===== src/rtl/cwc_capture_reader.sv =====
`default_nettype none
// ============================================================================
// Module  : cwc_capture_reader
// Brief   : Streams samples out of a capture RAM as bytes, MSB byte first.
//           Optional 4-byte header enabled by macro CWC_READER_HEADER_EN.
// Revision: 1.0 - initial release
// ============================================================================
module cwc_capture_reader #(
  parameter int DATA_WIDTH = 19,
  parameter int RAM_DEPTH  = 16384,
  parameter int ADDR_W     = 14
) (
  input  logic                  clk,
  input  logic                  rst,
  input  logic                  start,
  input  logic [ADDR_W-1:0]     start_addr,
  input  logic [ADDR_W:0]       num_samples,
  output logic                  ram_rd_en,
  output logic [ADDR_W-1:0]     ram_rd_addr,
  input  logic [DATA_WIDTH-1:0] ram_rd_data,
  output logic [7:0]            tx_data,
  output logic                  tx_valid,
  input  logic                  tx_ready,
  output logic                  tx_last,
  output logic                  busy,
  output logic                  done
);

  localparam int BPS     = (DATA_WIDTH + 7) / 8;
  localparam int SHW     = BPS * 8;
  localparam int BIDX_W  = 8;

  localparam logic [BIDX_W-1:0] c_LAST_BIDX = BIDX_W'(BPS - 1);
  localparam logic [ADDR_W:0]   c_ONE       = (ADDR_W+1)'(1);
  localparam logic [ADDR_W-1:0] c_ADDR_TOP  = ADDR_W'(RAM_DEPTH - 1);

`ifdef CWC_READER_HEADER_EN
  typedef enum logic [2:0] {S_IDLE, S_HDR, S_FETCH, S_WAIT, S_SEND, S_FIN} state_t;
`else
  typedef enum logic [2:0] {S_IDLE, S_FETCH, S_WAIT, S_SEND, S_FIN} state_t;
`endif

  state_t              state_q, state_d;
  logic [ADDR_W-1:0]   addr_q, addr_d;
  logic [ADDR_W:0]     remain_q, remain_d;
  logic [SHW-1:0]      sh_q, sh_d;
  logic [BIDX_W-1:0]   bidx_q, bidx_d;

  always_ff @(posedge clk) begin
    if (rst) begin
      state_q  <= S_IDLE;
      addr_q   <= '0;
      remain_q <= '0;
      sh_q     <= '0;
      bidx_q   <= '0;
    end else begin
      state_q  <= state_d;
      addr_q   <= addr_d;
      remain_q <= remain_d;
      sh_q     <= sh_d;
      bidx_q   <= bidx_d;
    end
  end

`ifdef CWC_READER_HEADER_EN
  logic [15:0] hdr_num;
  assign hdr_num = 16'(remain_q);
`endif

  always_comb begin
    state_d   = state_q;
    addr_d    = addr_q;
    remain_d  = remain_q;
    sh_d      = sh_q;
    bidx_d    = bidx_q;
    ram_rd_en = 1'b0;
    tx_valid  = 1'b0;
    tx_last   = 1'b0;
    tx_data   = sh_q[SHW-1 -: 8];
    case (state_q)
      S_IDLE: begin
        if (start) begin
          addr_d   = start_addr;
          remain_d = num_samples;
          bidx_d   = '0;
`ifdef CWC_READER_HEADER_EN
          state_d  = S_HDR;
`else
          state_d  = (num_samples == '0) ? S_FIN : S_FETCH;
`endif
        end
      end
`ifdef CWC_READER_HEADER_EN
      S_HDR: begin
        tx_valid = 1'b1;
        case (bidx_q[1:0])
          2'd0:    tx_data = 8'hCA;
          2'd1:    tx_data = 8'h57;
          2'd2:    tx_data = hdr_num[15:8];
          default: tx_data = hdr_num[7:0];
        endcase
        tx_last = (bidx_q == BIDX_W'(3)) && (remain_q == '0);
        if (tx_ready) begin
          if (bidx_q == BIDX_W'(3)) begin
            bidx_d  = '0;
            state_d = (remain_q == '0) ? S_FIN : S_FETCH;
          end else begin
            bidx_d  = bidx_q + 1'b1;
          end
        end
      end
`endif
      S_FETCH: begin
        ram_rd_en = 1'b1;
        addr_d    = (addr_q == c_ADDR_TOP) ? '0 : addr_q + 1'b1;
        state_d   = S_WAIT;
      end
      S_WAIT: begin
        sh_d    = SHW'(ram_rd_data);
        bidx_d  = '0;
        state_d = S_SEND;
      end
      S_SEND: begin
        tx_valid = 1'b1;
        tx_last  = (bidx_q == c_LAST_BIDX) && (remain_q == c_ONE);
        // Shift only on handshake so data stays frozen under backpressure.
        if (tx_ready) begin
          sh_d = sh_q << 8;
          if (bidx_q == c_LAST_BIDX) begin
            remain_d = remain_q - c_ONE;
            state_d  = (remain_q == c_ONE) ? S_FIN : S_FETCH;
          end else begin
            bidx_d   = bidx_q + 1'b1;
          end
        end
      end
      S_FIN:   state_d = S_IDLE;
      default: state_d = S_IDLE;
    endcase
  end

  assign ram_rd_addr = addr_q;
  assign busy        = (state_q != S_IDLE);
  assign done        = (state_q == S_FIN);

endmodule
`default_nettype wire


===== config.mk =====
export PLATFORM = asap7
export DESIGN_NAME = cwc_capture_reader
export DESIGN_NICKNAME = d
export VERILOG_FILES = /design/src/rtl/cwc_capture_reader.sv
export SDC_FILE = /design/constraint.sdc
export NUM_CORES = 1
export LEC_CHECK = 0
export ABC_AREA = 1
export BUFFER_PORTS_ARGS = -buffer_cell BUFx2_ASAP7_75t_R
export CORE_UTILIZATION = 44
export CORNER = WC
export DETAILED_ROUTE_END_ITERATION = 8
export PLACE_DENSITY = 0.66
export SYNTH_ARGS = -nofsm -noshare
export SYNTH_HDL_FRONTEND = slang
export SYNTH_SLANG_ARGS = --single-unit

===== constraint.sdc =====
# times in ps, capacitances in fF
create_clock -name clk -period 592 [get_ports clk]
set_input_delay 118.4 -clock clk [delete_from_list [all_inputs] [get_ports clk]]
set_output_delay 118.4 -clock clk [all_outputs]
set_load 10 [all_outputs]

==> qor.yml, run 1 <==
routing:
  vias: 4581
  drc: 0
  via_per_inst: 6.53
  drt_first_iter_violations: 94
  drtAntennaViolNets: 0
  dr.pass1.iters: 3
  wire_per_inst_um: 1.79
  wl_mm: 1.26
global_routing:
  grt_pass1_wl_mm: 2.05
  grt_max_degree: 36
  grt_usage: 0.0806
  grt_pass1_vias: 4502
  overflow: 0
layout:
  nFillCells: 794
  final-seq-area_um2: 18.7
  num_antenna_cells: 0
  layout-area-overhead-vs-synth_pct: 11.7
  nets: 662
  multi_input_area_um2: 38.8
  drive_gt1_frac: 0.329
  stdcell_area_um2: 72.3
  final_util: 0.503
die:
  die_h_um: 14.1
  ios: 79
  dieArea_um2: 200
  die_w_um: 14.1
  start_util: 0.451
  core-area_um2: 144
  rows: 44
worst_setup_path:
  cp-end-kind: "output pin"
  start_kind: "flop"
  worst-setup-path-type: "reg2out"
  path_max_fanout: 8
  worstPathRequired_ps: 474
  cp.arrival_ps: 449
run_status:
  status: "finished clean"
synthesis:
  synthMostInstantiatedCell: "NAND2x1"
  yosysWarnings: 1
  synth_area_leaders: "DFFHQNx1 29%, NAND2x1 8.9%, NOR2x1 8.2%, AOI21x1 7.9%, AO21x1 5.3%"
  ys_async_sr_fraction: 0
  synth_top_area_frac: 0.288
  ys.flop_type: "DFFHQNx1"
  synthCells: 549
  ys_ff_latch: 64
  yosysTopAreaCell: "DFFHQNx1"
  avgSynthCellArea_um2: 0.118
  syn-num-nets: 601
  synth_common_cells: "66 x NAND2x1, 64 x DFFHQNx1, 63 x INVx1, 61 x NOR2x1, 44 x AOI21x1"
  ys_seq_area_frac: 0.288
  synth_cell_type_count: 35
  netlist_area_um2: 64.8
clock_tree:
  clock_path_buffers: 2
  cts_tree: "built"
  ctsRootBufferMaster: "BUFx4"
  clock_latency_ps: 91
  ctsResizeCount: 0
  cts_setup_buffers: 0
  cts_num_sinks: 64
  htreeDepth: 3
  hold_buffers: 0
  numCtsBuffers: 9
  path_clk_slew_ps: 33
power_and_ir_drop:
  power_per_cell_area_nw_per_um2: 7010
  p_leak_nw: 808
  vdd_ir_drop_max_v: 0.00180
run:
  maxCapViolCount: 0
place:
  io_buffers: 78
  place_congestion: 0.568
  dp_hpwl_um: 944
  dpl-instance-area_um2: 69.9
sta:
  hold_viol: 0
  fin_skew_ps: 5.92
  setup_viol: 0
  post-route-min-period_ps: 567
  achievable-frequency_mhz: 1760
  slew_viol_final: 0
  rsz0062_at_grt: "false"
  worst-slew-pin-transition_ps: 219
  final.setup.tns_ps: 0
  period_share: 0.958
  max_slew_margin: 0.317
hold_path:
  hp-class: "in2reg"
-- where the power goes --
group	total [W]	switching, W	internal [W]
combinational	0.000262	0.000170	0.0000917
sequential	0.000162	0.0000203	0.000141
clock	0.0000825	0.0000380	0.0000445
-- cell type report --
class	count	area share
multi-input cells	368	0.536
flip-flops and latches	64	0.258
repair buffers	97	0.0988
inverters	70	0.0452
well taps	88	0.0355
clock buffers	12	0.0232
clock inverters	3	0.00343
-- stage by stage --
| stage | instances | total power (W) | setup WS, ps | hold WS, ps |
|---|---|---|---|---|
| after floorplan | 549 | 0.000404 | 35.2 | 90.7 |
| after global routing | 702 | 0.000526 | 5.52 | 56.5 |
| after detailed placement | 680 | 0.000426 | 92.1 | 95.4 |
| final | 702 | 0.000507 | 24.7 | 62.8 |
| after CTS | 695 | 0.000506 | 2.14 | 59.1 |
| after global placement | 680 | 0.000424 | 102 | 94.3 |
-- cell families (layout without fill, tap and decap cells) --
kind of cell	Yosys count	in the layout	synth area share
buffers and inverters	117	182	0.113
XOR/XNOR	8	8	0.0198
AO/OA/AOI/OAI	160	160	0.270
flip-flops	64	64	0.288
AND/OR/NAND/NOR	200	200	0.309
-- registers in the layout, summed over array words and instances (netlist names) --
name         cells
state_q          3
sh_q            24
ram_rd_addr     14
bidx_q           8
remain_q        15
-- critical path: stages (launching register included) --
cell and delay [ps]:
DFFHQNx1 120, NOR2x2 47, NAND2x2 53, NOR3x1 46, AND3x1 35, BUFx2 55
-- cells in the final DEF, fill, tap and decap left out, types with 2 or more instances in the layout --
cell type / instances
BUFx2: 96
NAND2x1: 66
DFFHQNx1: 64
INVx1: 62
NOR2x1: 61
AOI21x1: 44
AO21x1: 39
OAI21x1: 27
OA21x2: 23
AND2x2: 21
OA211x2: 13
NAND3x1: 12
AO32x1: 9
BUFx4: 9
AND3x1: 8
NAND2x2: 7
NOR3x1: 7
XOR2x2: 6
INVx2: 5
NOR2x2: 4
INVx3: 4
OR2x2: 4
OR3x1: 3
OR4x1: 3
AND4x1: 2
XNOR2x2: 2
AOI221x1: 2
-- metal layers --
layer / GRT usage / wire length (um) / up-vias
M6: 0 / 0 / 0
M7: 0 / 0 / -
M5: 0.0313 / 55 / 0
M1: - / - / 1892
M2: 0.182 / 514 / 2407
M3: 0.153 / 576 / 226
M4: 0.0275 / 109 / 56
-- worst paths after layout --
check | endpoint | cells past startpoint | slack, ps | start
worst max register to register | bidx_q[5] | 10 | 100 | state_q[2]
worst min-delay path | remain_q[5] | 3 | 63 | num_samples[5]
worst max-delay path | tx_last | 5 | 25 | state_q[1]
worst min register to register | remain_q[0] | 1 | 84 | remain_q[0]
Note: power is estimated with default switching activity, not from simulation.
==> run 2, diff against run 1 <==
==> constraint.sdc (replaced) <==
# times in ps, capacitances in fF
create_clock -name clk -period 670 [get_ports clk]
set_input_delay 67 -clock clk [delete_from_list [all_inputs] [get_ports clk]]
set_output_delay 67 -clock clk [all_outputs]
set_load 10 [all_outputs]
==> run 2 against run 1 <==
Effect of this change: die area unchanged; first-iteration DRC count grew 5.3%; power decreased by 9.7%; critical path depth rose by 1; cell count shrank 1.3%; register-to-register slack better by 21 ps; via count is 0.94% lower; flip-flop and latch count stayed put; final area decreased by 0.42%; count of clock-buffer cells in the layout rose by 1; sequential power fell by 11%; combinational power shrank 14%; highest routed layer unchanged.
==> qor.yml, run 2 (synthesized netlist as in run 1, its figures left out) <==
worst_setup_path:
  worst-setup-path-type: "reg2out"
  cp_slowest_stage_delay_ps: 121  # about the same
  worstPathRequired_ps: 603  # +129 ps
  start_kind: "flop"
  path_buf_inv: 4  # +3
  cp-end-kind: "output pin"
  ff2ff_path_depth: 9  # -1
  critPathSlowestCell: "DFFHQNx1"
  path_cells: "INVx2 > NOR2x2 > NAND2x2 > INVx2 > BUFx2 > BUFx2"
  r2r_slack_ps: 121  # +21 ps
  r2r-end: "remain_q[14]"
  r2r-start: "state_q[2]"
  cp.arrival_ps: 574  # +125 ps
  critPathTopFamily: "buffers and inverters"
  path_max_fanout: 15  # +7
sta:
  final.setup.tns_ps: 0  # unchanged
  post-route-min-period_ps: 641
  slew_viol_final: 0  # unchanged
  max_slew_margin: 0.289  # -0.0276
  rsz0062_at_grt: "false"
  setup_viol: 0  # unchanged
  worst-slew-pin-transition_ps: 227  # +8.84 ps
  period_share: 0.957
  fin_ws_ps: 29.1  # +4.36 ps
  fin_skew_ps: 6.41  # +0.488 ps
  achievable-frequency_mhz: 1560
  hold_viol: 0  # unchanged
hold_path:
  min_from: "num_samples[5]"
  min_path_cells: 3  # unchanged
  hp-class: "in2reg"
  min_to: "remain_q[5]"
place:
  dp.cells: 677  # -0.44%
  io_buffers: 78  # unchanged
  dp_hpwl_um: 921  # -2.4%
  place_congestion: 0.543  # -4.5%
  pre_cts_ws_ps: 130  # +38.2 ps
  dpl-instance-area_um2: 69.6  # -0.40%
routing:
  via_per_inst: 6.55  # +0.35%
  drc: 0  # unchanged
  wl_mm: 1.21  # -3.3%
  drtAntennaViolNets: 0  # unchanged
  wire_per_inst_um: 1.75  # -2.1%
  vias: 4538  # -0.94%
  dr.pass1.iters: 2  # -1
  drt_first_iter_violations: 99  # +5.3%
clock_tree:
  ctsRootBufferMaster: "BUFx4"
  clock_path_buffers: 2  # unchanged
  path_clk_slew_ps: 36  # +3 ps
  clock_latency_ps: 93  # about the same
  hold_buffers: 0  # unchanged
  numCtsBuffers: 9  # unchanged
  ctsResizeCount: 0  # unchanged
  htreeDepth: 3  # unchanged
  cts_num_sinks: 64  # unchanged
  cts_setup_buffers: 0  # unchanged
  cts_tree: "built"
layout:
  largest_reg_flops: 24  # unchanged
  nFillCells: 776  # -2.3%
  fin_cells: 693  # -1.3%
  layout-area-overhead-vs-synth_pct: 11.2
  regMostFlops: "sh_q"
  num_antenna_cells: 0  # unchanged
  layout_commonest_cell: "BUFx2"
  drive_gt1_frac: 0.319  # -0.00998
  stdcell_area_um2: 72.0  # -0.42%
  nets: 652  # -1.5%
  final_cell_mix: "86 x BUFx2, 66 x NAND2x1, 64 x DFFHQNx1"
die:
  rows: 44  # unchanged
  start_util: 0.451  # unchanged
  die_w_um: 14.1  # unchanged
  ios: 79  # unchanged
  core-area_um2: 144  # unchanged
  dieArea_um2: 200  # unchanged
  die_h_um: 14.1  # unchanged
global_routing:
  grt_max_degree: 34  # -5.6%
  grt_usage: 0.0784  # -0.00222
  grt_pass1_vias: 4387  # -2.6%
  grt_pass1_wl_mm: 1.98  # -3.3%
  overflow: 0  # unchanged
power_and_ir_drop:
  vdd_ir_drop_max_v: 0.00166  # -8.1%
  power_per_cell_area_nw_per_um2: 6350  # -9.4%
  p_leak_nw: 805  # -0.39%
run_status:
  status: "finished clean"
run:
  maxCapViolCount: 0  # unchanged
==> run 2: cell count changes in the layout (fill, tap and decap cells not counted), sizes merged <==
cell,previous run,this run
BUF,109,100
==> run 2: worst max-delay path by stage <==
stage | to | depth (start not counted) | startpoint
after floorplan | tx_last | 7 | state_q[2]
after global placement | remain_q[11] | 9 | state_q[2]
after detailed placement | remain_q[14] | 9 | state_q[2]
after CTS | tx_valid | 6 | state_q[2]
after global routing | tx_valid | 6 | state_q[2]
final | tx_valid | 6 | state_q[2]
==> run 2: area by class of cell <==
type	instances	area, um^2	share of cell area
clock inverter	3	0.292	0.00405
tap	88	2.57	0.0356
multi-input combinational	368	38.8	0.538
sequential	64	18.7	0.259
inverter	70	3.27	0.0453
timing repair buffer	87	6.36	0.0883
clock buffer	13	2.11	0.0294
==> run 2: worst register-to-register path: cells and delay by family (launching register included) <==
kind	cells	stage delay, ps
simple gates	5	251
compound gates	2	81
flops	1	122
buf+inv	2	91
==> run 2: per-layer routing <==
metal	up-vias	routed length, um	global-route usage
M1	1874	-	-
M2	2396	485	0.178
M3	213	573	0.149
M4	55	99	0.0237
M5	0	55	0.0325
M6	0	0	0
M7	-	0	0
==> run 2: metrics by stage <==
step | hold slack [ps] | util | power [W]
floorplan | 78.8 | - | 0.000357
global placement | 95.0 | 0.484 | 0.000372
detailed placement | 95.5 | 0.484 | 0.000374
CTS | 4.57 | 0.501 | 0.000460
global route | 5.48 | 0.501 | 0.000475
finish | 6.37 | 0.501 | 0.000457
==> run 2: power breakdown <==
| part | leakage [nW] | total (W) | switching (W) | internal, W |
|---|---|---|---|---|
| registers | 173 | 0.000144 | 0.0000189 | 0.000125 |
| logic | 586 | 0.000226 | 0.000147 | 0.0000783 |
| clock network | 45.7 | 0.0000878 | 0.0000364 | 0.0000514 |
